File: config.mk
export PLATFORM = ihp-sg13g2
export DESIGN_NAME = fir_frame_sequencer
export DESIGN_NICKNAME = d
export VERILOG_FILES = /design/src/rtl/fir_pkg.sv /design/src/rtl/fir_result_serializer.sv /design/src/rtl/fir_frame_sequencer.sv
export SDC_FILE = /design/constraint.sdc
export NUM_CORES = 1
export LEC_CHECK = 0
export BUFFER_PORTS_ARGS = -buffer_cell sg13g2_buf_1
export CORE_UTILIZATION = 50
export CTS_CLUSTER_SIZE = 4
export DETAILED_ROUTE_END_ITERATION = 10
export PLACE_DENSITY = 0.78
export SLEW_MARGIN = 20
export SYNTH_ARGS = -nofsm -noshare
export SYNTH_HDL_FRONTEND = slang
export SYNTH_HIERARCHICAL = 1
export SYNTH_SLANG_ARGS = --single-unit
File: constraint.sdc
create_clock -name clkIn -period 1.6 [get_ports clkIn]
set_clock_uncertainty 0.2 [all_clocks]
set_input_delay 0.32 -clock clkIn [delete_from_list [all_inputs] [get_ports clkIn]]
set_output_delay 0.32 -clock clkIn [all_outputs]
set_load 0.01 [all_outputs]
File: src/rtl/fir_pkg.sv
// fir_pkg: shared defaults and FSM state encoding for the FIR frame sequencer
package fir_pkg;
    localparam int SAMPLE_WIDTH_DEF = 16;
    localparam int SAMPLES_NUM_DEF  = 4;
    localparam int RESULT_WIDTH_DEF = 32;

    typedef enum logic [2:0] {IDLE, START, WAIT, DISCARD, ERROR} fir_state_t;
endpackage

File: src/rtl/fir_result_serializer.sv
// fir_result_serializer: holds one FIR result frame and hands it out MSB lane first over valid/ready
module fir_result_serializer
    import fir_pkg::*;
#(
    parameter int RESULT_WIDTH = RESULT_WIDTH_DEF,
    parameter int SAMPLES_NUM  = SAMPLES_NUM_DEF
) (
    input  logic                                clkIn,
    input  logic                                nResetIn,
    input  logic                                load,
    input  logic                                flush,
    input  logic [RESULT_WIDTH*SAMPLES_NUM-1:0] data,
    output logic [RESULT_WIDTH-1:0]             result,
    output logic                                valid,
    input  logic                                ready,
    output logic                                empty
);
    localparam int BW = RESULT_WIDTH*SAMPLES_NUM;
    localparam int CW = $clog2(SAMPLES_NUM+1);

    logic [BW-1:0] frame;
    logic [CW-1:0] count;

    assign result = frame[BW-1 -: RESULT_WIDTH];
    assign valid  = count != '0;
    assign empty  = count == '0;

    // Load a whole frame, then shift the next lane into the top slot on every handshake
    always_ff @(posedge clkIn or negedge nResetIn)
        if (!nResetIn) begin
            frame <= '0;
            count <= '0;
        end else if (flush) begin
            frame <= '0;
            count <= '0;
        end else if (load) begin
            frame <= data;
            count <= CW'(SAMPLES_NUM);
        end else if (valid && ready) begin
            frame <= frame << RESULT_WIDTH;
            count <= count - CW'(1);
        end
endmodule

File: src/rtl/fir_frame_sequencer.sv
// fir_frame_sequencer: groups stream samples into frames, drives the FIR engine and serializes its results
module fir_frame_sequencer
    import fir_pkg::*;
#(
    parameter int SAMPLE_WIDTH   = SAMPLE_WIDTH_DEF,
    parameter int SAMPLES_NUM    = SAMPLES_NUM_DEF,
    parameter int RESULT_WIDTH   = RESULT_WIDTH_DEF,
    parameter int TIMEOUT_CYCLES = 4096
) (
    input  logic                                clkIn,
    input  logic                                nResetIn,
    input  logic [SAMPLE_WIDTH-1:0]             sampleIn,
    input  logic                                sampleValidIn,
    output logic                                sampleReadyOut,
    output logic [RESULT_WIDTH-1:0]             resultOut,
    output logic                                resultValidOut,
    input  logic                                resultReadyIn,
    input  logic                                flushIn,
    output logic                                errorOut,
    output logic                                firStartOut,
    output logic [SAMPLE_WIDTH*SAMPLES_NUM-1:0] firDataOut,
    input  logic                                firBusyIn,
    input  logic                                firDoneIn,
    input  logic [RESULT_WIDTH*SAMPLES_NUM-1:0] firDataIn
);
    localparam int FW = SAMPLE_WIDTH*SAMPLES_NUM;
    localparam int CW = $clog2(SAMPLES_NUM+1);
    localparam int TW = $clog2(TIMEOUT_CYCLES+1);
    localparam logic [CW-1:0] LAST  = CW'(SAMPLES_NUM-1);
    localparam logic [TW-1:0] TLAST = TW'(TIMEOUT_CYCLES-1);

    fir_state_t    state;
    logic [CW-1:0] asm_count;
    logic [FW-1:0] asm_reg;
    logic [FW-1:0] asm_next;
    logic [FW-1:0] pend_reg;
    logic          pend_valid;
    logic [TW-1:0] wait_count;
    logic          accept;
    logic          out_empty;
    logic          load;
    logic          timeout;

    assign sampleReadyOut = (state != ERROR) && ((asm_count < LAST) || !pend_valid);
    assign accept         = sampleValidIn && sampleReadyOut;
    assign firDataOut     = pend_reg;
    assign load           = (state == WAIT) && firDoneIn && !flushIn;
    assign timeout        = wait_count == TLAST;

    // Splice the incoming sample into its lane so a completed group moves to pending in one edge
    always_comb begin
        asm_next = asm_reg;
        asm_next[int'(asm_count)*SAMPLE_WIDTH +: SAMPLE_WIDTH] = sampleIn;
    end

    // Sample assembly and the single-entry pending frame handed to the FIR engine
    always_ff @(posedge clkIn or negedge nResetIn)
        if (!nResetIn) begin
            asm_count  <= '0;
            asm_reg    <= '0;
            pend_reg   <= '0;
            pend_valid <= 1'b0;
        end else if (flushIn) begin
            asm_count  <= '0;
            pend_valid <= 1'b0;
        end else begin
            if (accept) begin
                asm_reg   <= asm_next;
                asm_count <= asm_count == LAST ? '0 : asm_count + CW'(1);
            end
            if (accept && asm_count == LAST) begin
                pend_reg   <= asm_next;
                pend_valid <= 1'b1;
            end else if (state == START) begin
                pend_valid <= 1'b0;
            end
        end

    // Engine handshake FSM with a watchdog on the wait for firDoneIn
    always_ff @(posedge clkIn or negedge nResetIn)
        if (!nResetIn) begin
            state       <= IDLE;
            wait_count  <= '0;
            firStartOut <= 1'b0;
            errorOut    <= 1'b0;
        end else if (flushIn) begin
            state       <= state == WAIT ? DISCARD : IDLE;
            wait_count  <= '0;
            firStartOut <= 1'b0;
            errorOut    <= 1'b0;
        end else begin
            case (state)
                IDLE:
                    if (pend_valid && out_empty && !firBusyIn) begin
                        state       <= START;
                        firStartOut <= 1'b1;
                    end
                START: begin
                    state       <= WAIT;
                    firStartOut <= 1'b0;
                    wait_count  <= '0;
                end
                WAIT, DISCARD:
                    if (firDoneIn) begin
                        state <= IDLE;
                    end else if (timeout) begin
                        state    <= state == WAIT ? ERROR : IDLE;
                        errorOut <= 1'b1;
                    end else begin
                        wait_count <= wait_count + TW'(1);
                    end
                default: firStartOut <= 1'b0;
            endcase
        end

    fir_result_serializer #(
        .RESULT_WIDTH(RESULT_WIDTH),
        .SAMPLES_NUM (SAMPLES_NUM)
    ) u_serializer (
        .clkIn   (clkIn),
        .nResetIn(nResetIn),
        .load    (load),
        .flush   (flushIn),
        .data    (firDataIn),
        .result  (resultOut),
        .valid   (resultValidOut),
        .ready   (resultReadyIn),
        .empty   (out_empty)
    );
endmodule

==> results by group, run 1 <==
Placement
  • Estimated wirelength of the detail-placed design: ~35 mm
  • Placement Cell Area: 24600 µm²
  • Routability-driven placement congestion ratio: 0.521
  • Port buffer count: 250
  • Worst setup timing slack at the placement stage: -0.106 ns

Route
  • Drt pass-1 iters: 5
  • Total Routed Length: 63.2 mm
  • Detailed Route Iter0 Violations: between 1000 and 1500
  • Total number of vias: 11800
  • DR WL/cell: 36.4 µm
  • DRC viols: 0
  • Number of vias per cell: 6.76
  • Antenna-violating nets left: 0

Setup path
  • Category of the worst setup path launch point: register
  • CP endpoint kind: register
  • Worst r2r path cells: 11
  • Reg-to-reg critical path startpoint: state[2]$_DFFE_PN0P_
  • Arrival time of data at the critical path endpoint: around 1.7 ns
  • FF-to-FF setup slack: -0.04 ns
  • Data required time at the worst endpoint: 1.67 ns
  • Worst Path Class, Setup: register to register
  • Series of cell instances along the critical path: nor2_2 > nand2_2 > nor3_2 > or2_1 > nor3_2 > buf_2 > buf_8 > buf_16 > buf_16 > a22oi_1 > nand2_1
  • Largest incremental delay on the critical path: 0.19 ns
  • Maximum fanout along the worst path: 6
  • RR Endpoint: u_serializer/frame[54]$_DFFE_PN0P_
  • Worst-path cell with the longest stage delay: sg13g2_dfrbpq_2

Clock network
  • Number of buffers between clock root and the deepest sink: 3
  • H-tree level count: 4
  • CTS tree: built
  • Root Buffer: sg13g2_buf_8
  • Number of sinks on the clock net: 265
  • Clock slew seen by the registers of the worst setup and hold paths: 0.02 ns
  • Clock network latency to the later pin of the worst-skew pair: ~0.40 ns
  • Total CTS buffers: 84

STA
  • Headroom to the max-slew limit: 85.1%
  • Part of the cycle the worst path needs: 103%
  • Final max-slew violation count: 0
  • Number of setup violations in the final report: 1
  • Final min period: 1.64 ns
  • Worst-case hold slack: about 0.024 ns
  • Max-fanout violation count: 1
  • PnR worst setup slack: -0.0409 ns
  • Max Freq: around 0.61 GHz
  • Setup repair after global routing missed its margin: yes
  • Slew at the pin closest to its max-slew limit: 0.373 ns
  • Hold Vio Cnt, Final: 0

Logic synthesis
  • Leading cell types by total area after synthesis: sg13g2_dfrbpq_1 60%, sg13g2_nand2_1 8.6%, sg13g2_a22oi_1 6.5%
  • Yosys top cell area share: 59.7%
  • Number of different library cells in the post-synthesis netlist: 34
  • Gate count after technology mapping: around 1200
  • Biggest area consumer among synthesized cells: sg13g2_dfrbpq_1
  • Netlist area before placement: between 20000 and 25000 µm²
  • Multiplexer area fraction after synthesis: 5.43%
  • Synthesized-area fraction occupied by xor and xnor cells: less than 1%
  • Number of flip-flops and latches in the synthesized netlist: 265
  • Combinational family with the most area after synthesis: simple AND/OR/NAND/NOR gates
  • Simple-Gate Fraction of Synth Area: 14.1%
  • Fraction of the yosys area taken by sequential cells: between 50 and 60%
  • Compound-gate portion of the synthesized area: 12.3%
  • Most used DFF post-synth: sg13g2_dfrbpq_1
  • Warning count from the yosys run: 4
  • Synthesized net count: 1306
  • Mapped Avg Cell Area: 18.8 µm²

Die
  • Tap cells: 0
  • Die outline height: 243 µm
  • Number of ports placed on the die boundary: 251
  • Num rows: 54
  • Core region area: 42400 µm²
  • Die Outline Area: 59300 µm²
  • Die width: between 200 and 250 µm
  • Initial cell density of the core: about half

Global route
  • Overflow left after global routing: 0
  • Global-route wire length before repair: 90.1 mm
  • Global routing usage summed across all routing layers: a little over an eighth
  • Antenna violations before repair: 0
  • Pin count of the biggest net entering global routing: 17
  • Via count of the first global-routing pass: 11400

Job
  • Number of max-capacitance violations reported: 0

Power
  • Worst IR drop on VDD: approximately 25 mV
  • Power density over the cells: 770 nW/µm²
  • Leakage dissipation: 1060 nW

Cells and area
  • Fraction of final layout cells sized beyond drive strength 1: 13.3%
  • Number of flip-flops in the largest register: approximately 130
  • Final-layout fill cell count: about 1500
  • Commonest cells after routing, fill and taps aside: 366 x sg13g2_buf_1, 261 x sg13g2_dfrbpq_1, 252 x sg13g2_nand2_1
  • Post-route standard cell area excluding fillers: 31500 µm²
  • Leading cell type in the layout, fill and taps excluded: sg13g2_buf_1
  • Relative area change from synthesis to final layout: 44.9%
  • Total inserted antenna cells: 0
  • Net count reported at finish: 1877

Hold path
  • Worst Hold Path EP: firStartOut$_DFFE_PN0P_
  • Cell depth of the worst hold path: 5
  • Critical hold path startpoint: flushIn
  • Tightest Hold Check Type: input port to register

Run status
  • Failing checks: fanout limit, setup timing
  • Result of the run: finished, violations left
[how the worst max path moves through the flow]
stage / start / slack (ns) / endpoint
floorplan: flushIn / 0.05 / u_serializer/frame[12]$_DFFE_PN0P_
global placement: flushIn / -0.07 / firDataOut[2]$_DFFE_PN0P_
detailed placement: flushIn / -0.11 / u_serializer/frame[121]$_DFFE_PN0P_
CTS: asm_count[1]$_DFFE_PN0P_ / 0.0007 / sampleReadyOut
global route: state[2]$_DFFE_PN0P_ / -0.12 / u_serializer/frame[54]$_DFFE_PN0P_
finish: state[2]$_DFFE_PN0P_ / -0.04 / u_serializer/frame[54]$_DFFE_PN0P_
[metal layers]
layer | vias up | GRT usage [%] | wire [µm]
Metal2 | 5681 | 35.6 | 32400
Metal1 | 5287 | - | -
Metal3 | 775 | 18.3 | 24200
Metal4 | 18 | 2.16 | 6520
Metal5 | - | 0 | 160
[Yosys cell counts (3+ instances only)]
cell type / instances
sg13g2_nand3_1: 14
sg13g2_and2_1: 22
sg13g2_buf_2: 19
sg13g2_buf_1: 75
sg13g2_and3_1: 3
sg13g2_nor3_2: 3
sg13g2_nand2b_1: 11
sg13g2_nor3_1: 5
sg13g2_mux2_1: 65
sg13g2_nand4_1: 5
sg13g2_buf_16: 5
sg13g2_nor2b_1: 35
sg13g2_buf_4: 12
sg13g2_buf_8: 19
sg13g2_a21o_1: 3
sg13g2_a21oi_1: 63
sg13g2_dfrbpq_1: 265
sg13g2_nor2_2: 4
sg13g2_inv_1: 43
sg13g2_nand2_1: 256
sg13g2_or2_1: 4
sg13g2_o21ai_1: 69
sg13g2_a22oi_1: 130
sg13g2_nor2_1: 13
[cells by family after synthesis]
group	after synthesis
xor+xnor	2
compound gates	267
simple gates	382
flops	265
mux	65
buf+inv	174
[through the flow]
stage	TNS, ns	std cells	util (%)	power (W)
final	-0.0409	1739	74.2	0.0243
after global routing	-0.546	1739	74.2	0.0248
after CTS	0	1719	73.4	0.0240
after detailed placement	-9.38	1482	57.9	0.0121
after global placement	-3.97	1481	57.9	0.0121
after floorplan	0	1155	-	0.0114
[critical path: cells and delay by family (launching register included)]
family,cells,cell delay (ns)
compound gates,1,0.14
simple gates,6,0.65
flops,1,0.19
buf+inv,4,0.35
[repair_timing]
item,CTS,global route
setup buffers,6,15
setup endpoints to repair,1,130
endpoints found under the hold margin,135,14
hold buffers,132,7
gates resized for setup,4,19
pin swaps,2,16
[cell type report]
class	instances	area, µm²	share of cell area [%]
flip-flops and latches	265	13000	41.2
multi-input cells	716	6970	22.1
repair buffers	615	6910	21.9
clock buffers	97	4380	13.9
inverters	44	241	0.766
clock inverters	2	12.7	0.0403
[report_power, final]
group          total (W)  internal [W]  switching (W)
Sequential        0.0104        0.0101       0.000315
Combinational    0.00205       0.00103        0.00102
Clock             0.0118       0.00872        0.00307
Total             0.0243        0.0198        0.00441
Note: power is estimated with default switching activity, not from simulation.
==> run 2, diff against run 1 <==
Settings changed: CORE_UTILIZATION 50 to 55, PLACE_DENSITY 0.78 to 0.82.
Clock period 1.6 ns to 1.96 ns, I/O delays scaled along.
==> results by group, run 2 (synthesis results as in run 1) <==
STA
  • Part of the cycle the worst path needs: 92.5% (-10 points)
  • Max-fanout violation count: 1 (unchanged)
  • Setup repair after global routing missed its margin: no
  • Final min period: 1.81 ns (+0.171 ns)
  • Hold Vio Cnt, Final: 0 (unchanged)
  • Fin Setup TNS: 0 ns (+0.0409 ns)
  • Headroom to the max-slew limit: 84.5% (-0.59 points)
  • Number of setup violations in the final report: 0 (-1)
  • Max Freq: 0.552 GHz (-9.5%)
  • Slew at the pin closest to its max-slew limit: 0.388 ns (+0.0149 ns)
  • Final max-slew violation count: 0 (unchanged)

Route
  • Detailed Route Iter0 Violations: 1071 (-4.7%)
  • Number of vias per cell: 6.72 (-0.58%)
  • Drt pass-1 iters: 5 (unchanged)
  • Total number of vias: 10900 (-7.6%)
  • DR WL/cell: 33.9 µm (-6.8%)
  • Total Routed Length: 54.8 mm (-13%)
  • DRC viols: 0 (unchanged)
  • Antenna-violating nets left: 0 (unchanged)

Global route
  • Global routing usage summed across all routing layers: 12.9% (-0.65 points)
  • Pin count of the biggest net entering global routing: 17 (unchanged)
  • Via count of the first global-routing pass: 10600 (-6.9%)
  • Antenna violations before repair: 0 (unchanged)
  • Overflow left after global routing: 0 (unchanged)
  • Global-route wire length before repair: 81.3 mm (-9.7%)

Setup path
  • Maximum fanout along the worst path: 8 (+2)
  • Arrival time of data at the critical path endpoint: 1.88 ns (+0.17 ns)
  • CP endpoint kind: register
  • Worst Path Class, Setup: register to register
  • Data required time at the worst endpoint: 2.02 ns (+0.35 ns)
  • Category of the worst setup path launch point: register

Power
  • Sequential Power Share: 43.5% (+0.6 points)
  • Power density over the cells: 673 nW/µm² (-13%)
  • Switching component of the power: 0.00348 W (-21%)
  • Total internal power: 0.0160 W (-19%)
  • Leakage dissipation: 939 nW (-11%)
  • Combinational Power Share: 7.4% (-1.1 points)
  • Net switching share of the total power: 17.8% (-0.34 points)
  • Worst IR drop on VDD: 10.6 mV (-58%)
  • Clock network fraction of design power: 49.1% (+0.5 points)

Clock network
  • Total CTS buffers: 84 (unchanged)
  • Clock slew seen by the registers of the worst setup and hold paths: 0.02 ns (about the same)
  • Number of buffers between clock root and the deepest sink: 3 (unchanged)
  • CTS tree: built
  • H-tree level count: 4 (unchanged)
  • Number of sinks on the clock net: 265 (unchanged)
  • Post-CTS sizing: 0 (-4)
  • Clock network latency to the later pin of the worst-skew pair: 0.39 ns (about the same)
  • Root Buffer: sg13g2_buf_8

Hold path
  • Tightest Hold Check Type: input port to register

Placement
  • Estimated wirelength of the detail-placed design: 33.9 mm (-2.7%)
  • Routability-driven placement congestion ratio: 0.513 (-1.5%)
  • Cell Count Post-Placement: 1444 (-2.6%)
  • Port buffer count: 250 (unchanged)

Cells and area
  • Relative area change from synthesis to final layout: 33.3%
  • Number of flip-flops in the largest register: 128 (unchanged)
  • Final design utilization: 74.3% (+0.094 points)
  • Number of standard cells in the final layout excluding fillers: 1616 (-7.1%)
  • Total inserted antenna cells: 0 (unchanged)
  • Commonest cells after routing, fill and taps aside: 381 x sg13g2_buf_1, 265 x sg13g2_dfrbpq_1, 256 x sg13g2_nand2_1
  • Net count reported at finish: 1754 (-6.6%)
  • Fraction of final layout cells sized beyond drive strength 1: 9.34% (-4.0 points)
  • Leading cell type in the layout, fill and taps excluded: sg13g2_buf_1

Die
  • Number of ports placed on the die boundary: 251 (unchanged)
  • Core region area: 39000 µm² (-8.2%)
  • Die Outline Area: 54700 µm² (-7.8%)
  • Num rows: 52 (-3.7%)
  • Die width: 234 µm (-4.0%)
  • Die outline height: 234 µm (-4.0%)
  • Tap cells: 0 (unchanged)
  • Initial cell density of the core: 55.8% (+4.5 points)

Job
  • Number of max-capacitance violations reported: 0 (unchanged)

Run status
  • Result of the run: finished, violations left
  • Failing checks: fanout limit
## run 2: cell types whose count changed in the layout (fill, tap and decap cells not counted), sizes merged
| cell | before | now |
|---|---|---|
| dlygate4sd3 | 139 | 70 |
| buf | 573 | 519 |
## run 2: critical path: stages, from the launching register on
cell	delay, ns
sg13g2_dfrbpq_1	0.21
sg13g2_nor2_2	0.07
sg13g2_nand2_2	0.05
sg13g2_nor3_1	0.06
sg13g2_or2_1	0.17
sg13g2_nor3_2	0.29
sg13g2_buf_2	0.21
sg13g2_buf_1	0.20
sg13g2_a22oi_1	0.15
sg13g2_nand2_1	0.08
## run 2: stage by stage
stage | instance area (µm²) | total power [W] | setup WS (ns) | hold slack (ns)
after global placement | 23400 | 0.00975 | 0.0592 | 0.0672
after global routing | 29000 | 0.0199 | 0.0629 | 0.00326
after floorplan | 21700 | 0.00929 | 0.336 | 0.0533
after detailed placement | 23400 | 0.00980 | -0.00924 | 0.0685
final | 29000 | 0.0195 | 0.148 | 0.0177
after CTS | 28900 | 0.0194 | 0.0516 | 0.0000716
## run 2: metal layers
| metal | GRT usage, % | share of wire [%] | routed length, µm | up-vias |
|---|---|---|---|---|
| Metal2 | 34.2 | 52 | 28500 | 5201 |
| Metal5 | 0 | 0.13 | 72 | - |
| Metal3 | 18.0 | 40 | 22100 | 606 |
| Metal4 | 1.05 | 7.5 | 4110 | 17 |
| Metal1 | - | - | - | 5042 |
## run 2: area by class of cell
cell class,instances,area [µm²]
flip-flops and latches,265,13000
fillers,1358,10000
multi-input cells,716,6940
repair buffers,492,4410
clock buffers,97,4380
inverters,44,241
clock inverters,2,12.7
## run 2: timing repair
action                                  in CTS  in global routing
setup buffers                                0                  3
hold endpoints to repair                    67                  3
hold buffers                                67                  3
endpoints found under the setup margin       0                  1
## run 2: worst paths after layout
path | startpoint | to | slack (ns) | depth (start not counted)
max | state[2]$_DFFE_PN0P_ | u_serializer/frame[114]$_DFFE_PN0P_ | 0.15 | 9
min | firDataIn[70] | u_serializer/frame[70]$_DFFE_PN0P_ | 0.02 | 3
max reg2reg | state[2]$_DFFE_PN0P_ | u_serializer/frame[114]$_DFFE_PN0P_ | 0.15 | 9
min reg2reg | wait_count[12]$_DFFE_PN0P_ | wait_count[12]$_DFFE_PN0P_ | 0.07 | 2
max in group asynchronous | nResetIn | u_serializer/frame[5]$_DFFE_PN0P_ | 0.92 | 4
min in group asynchronous | nResetIn | u_serializer/frame[60]$_DFFE_PN0P_ | 0.12 | 2
## run 2: power groups by stage
stage / combinational, W / clock, W / sequential [W]
after global placement: 0.00125 / 0 / 0.00849
after global routing: 0.00158 / 0.00983 / 0.00852
after floorplan: 0.000806 / 0 / 0.00848
after detailed placement: 0.00130 / 0 / 0.00850
after CTS: 0.00143 / 0.00950 / 0.00848
final: 0.00145 / 0.00958 / 0.00849
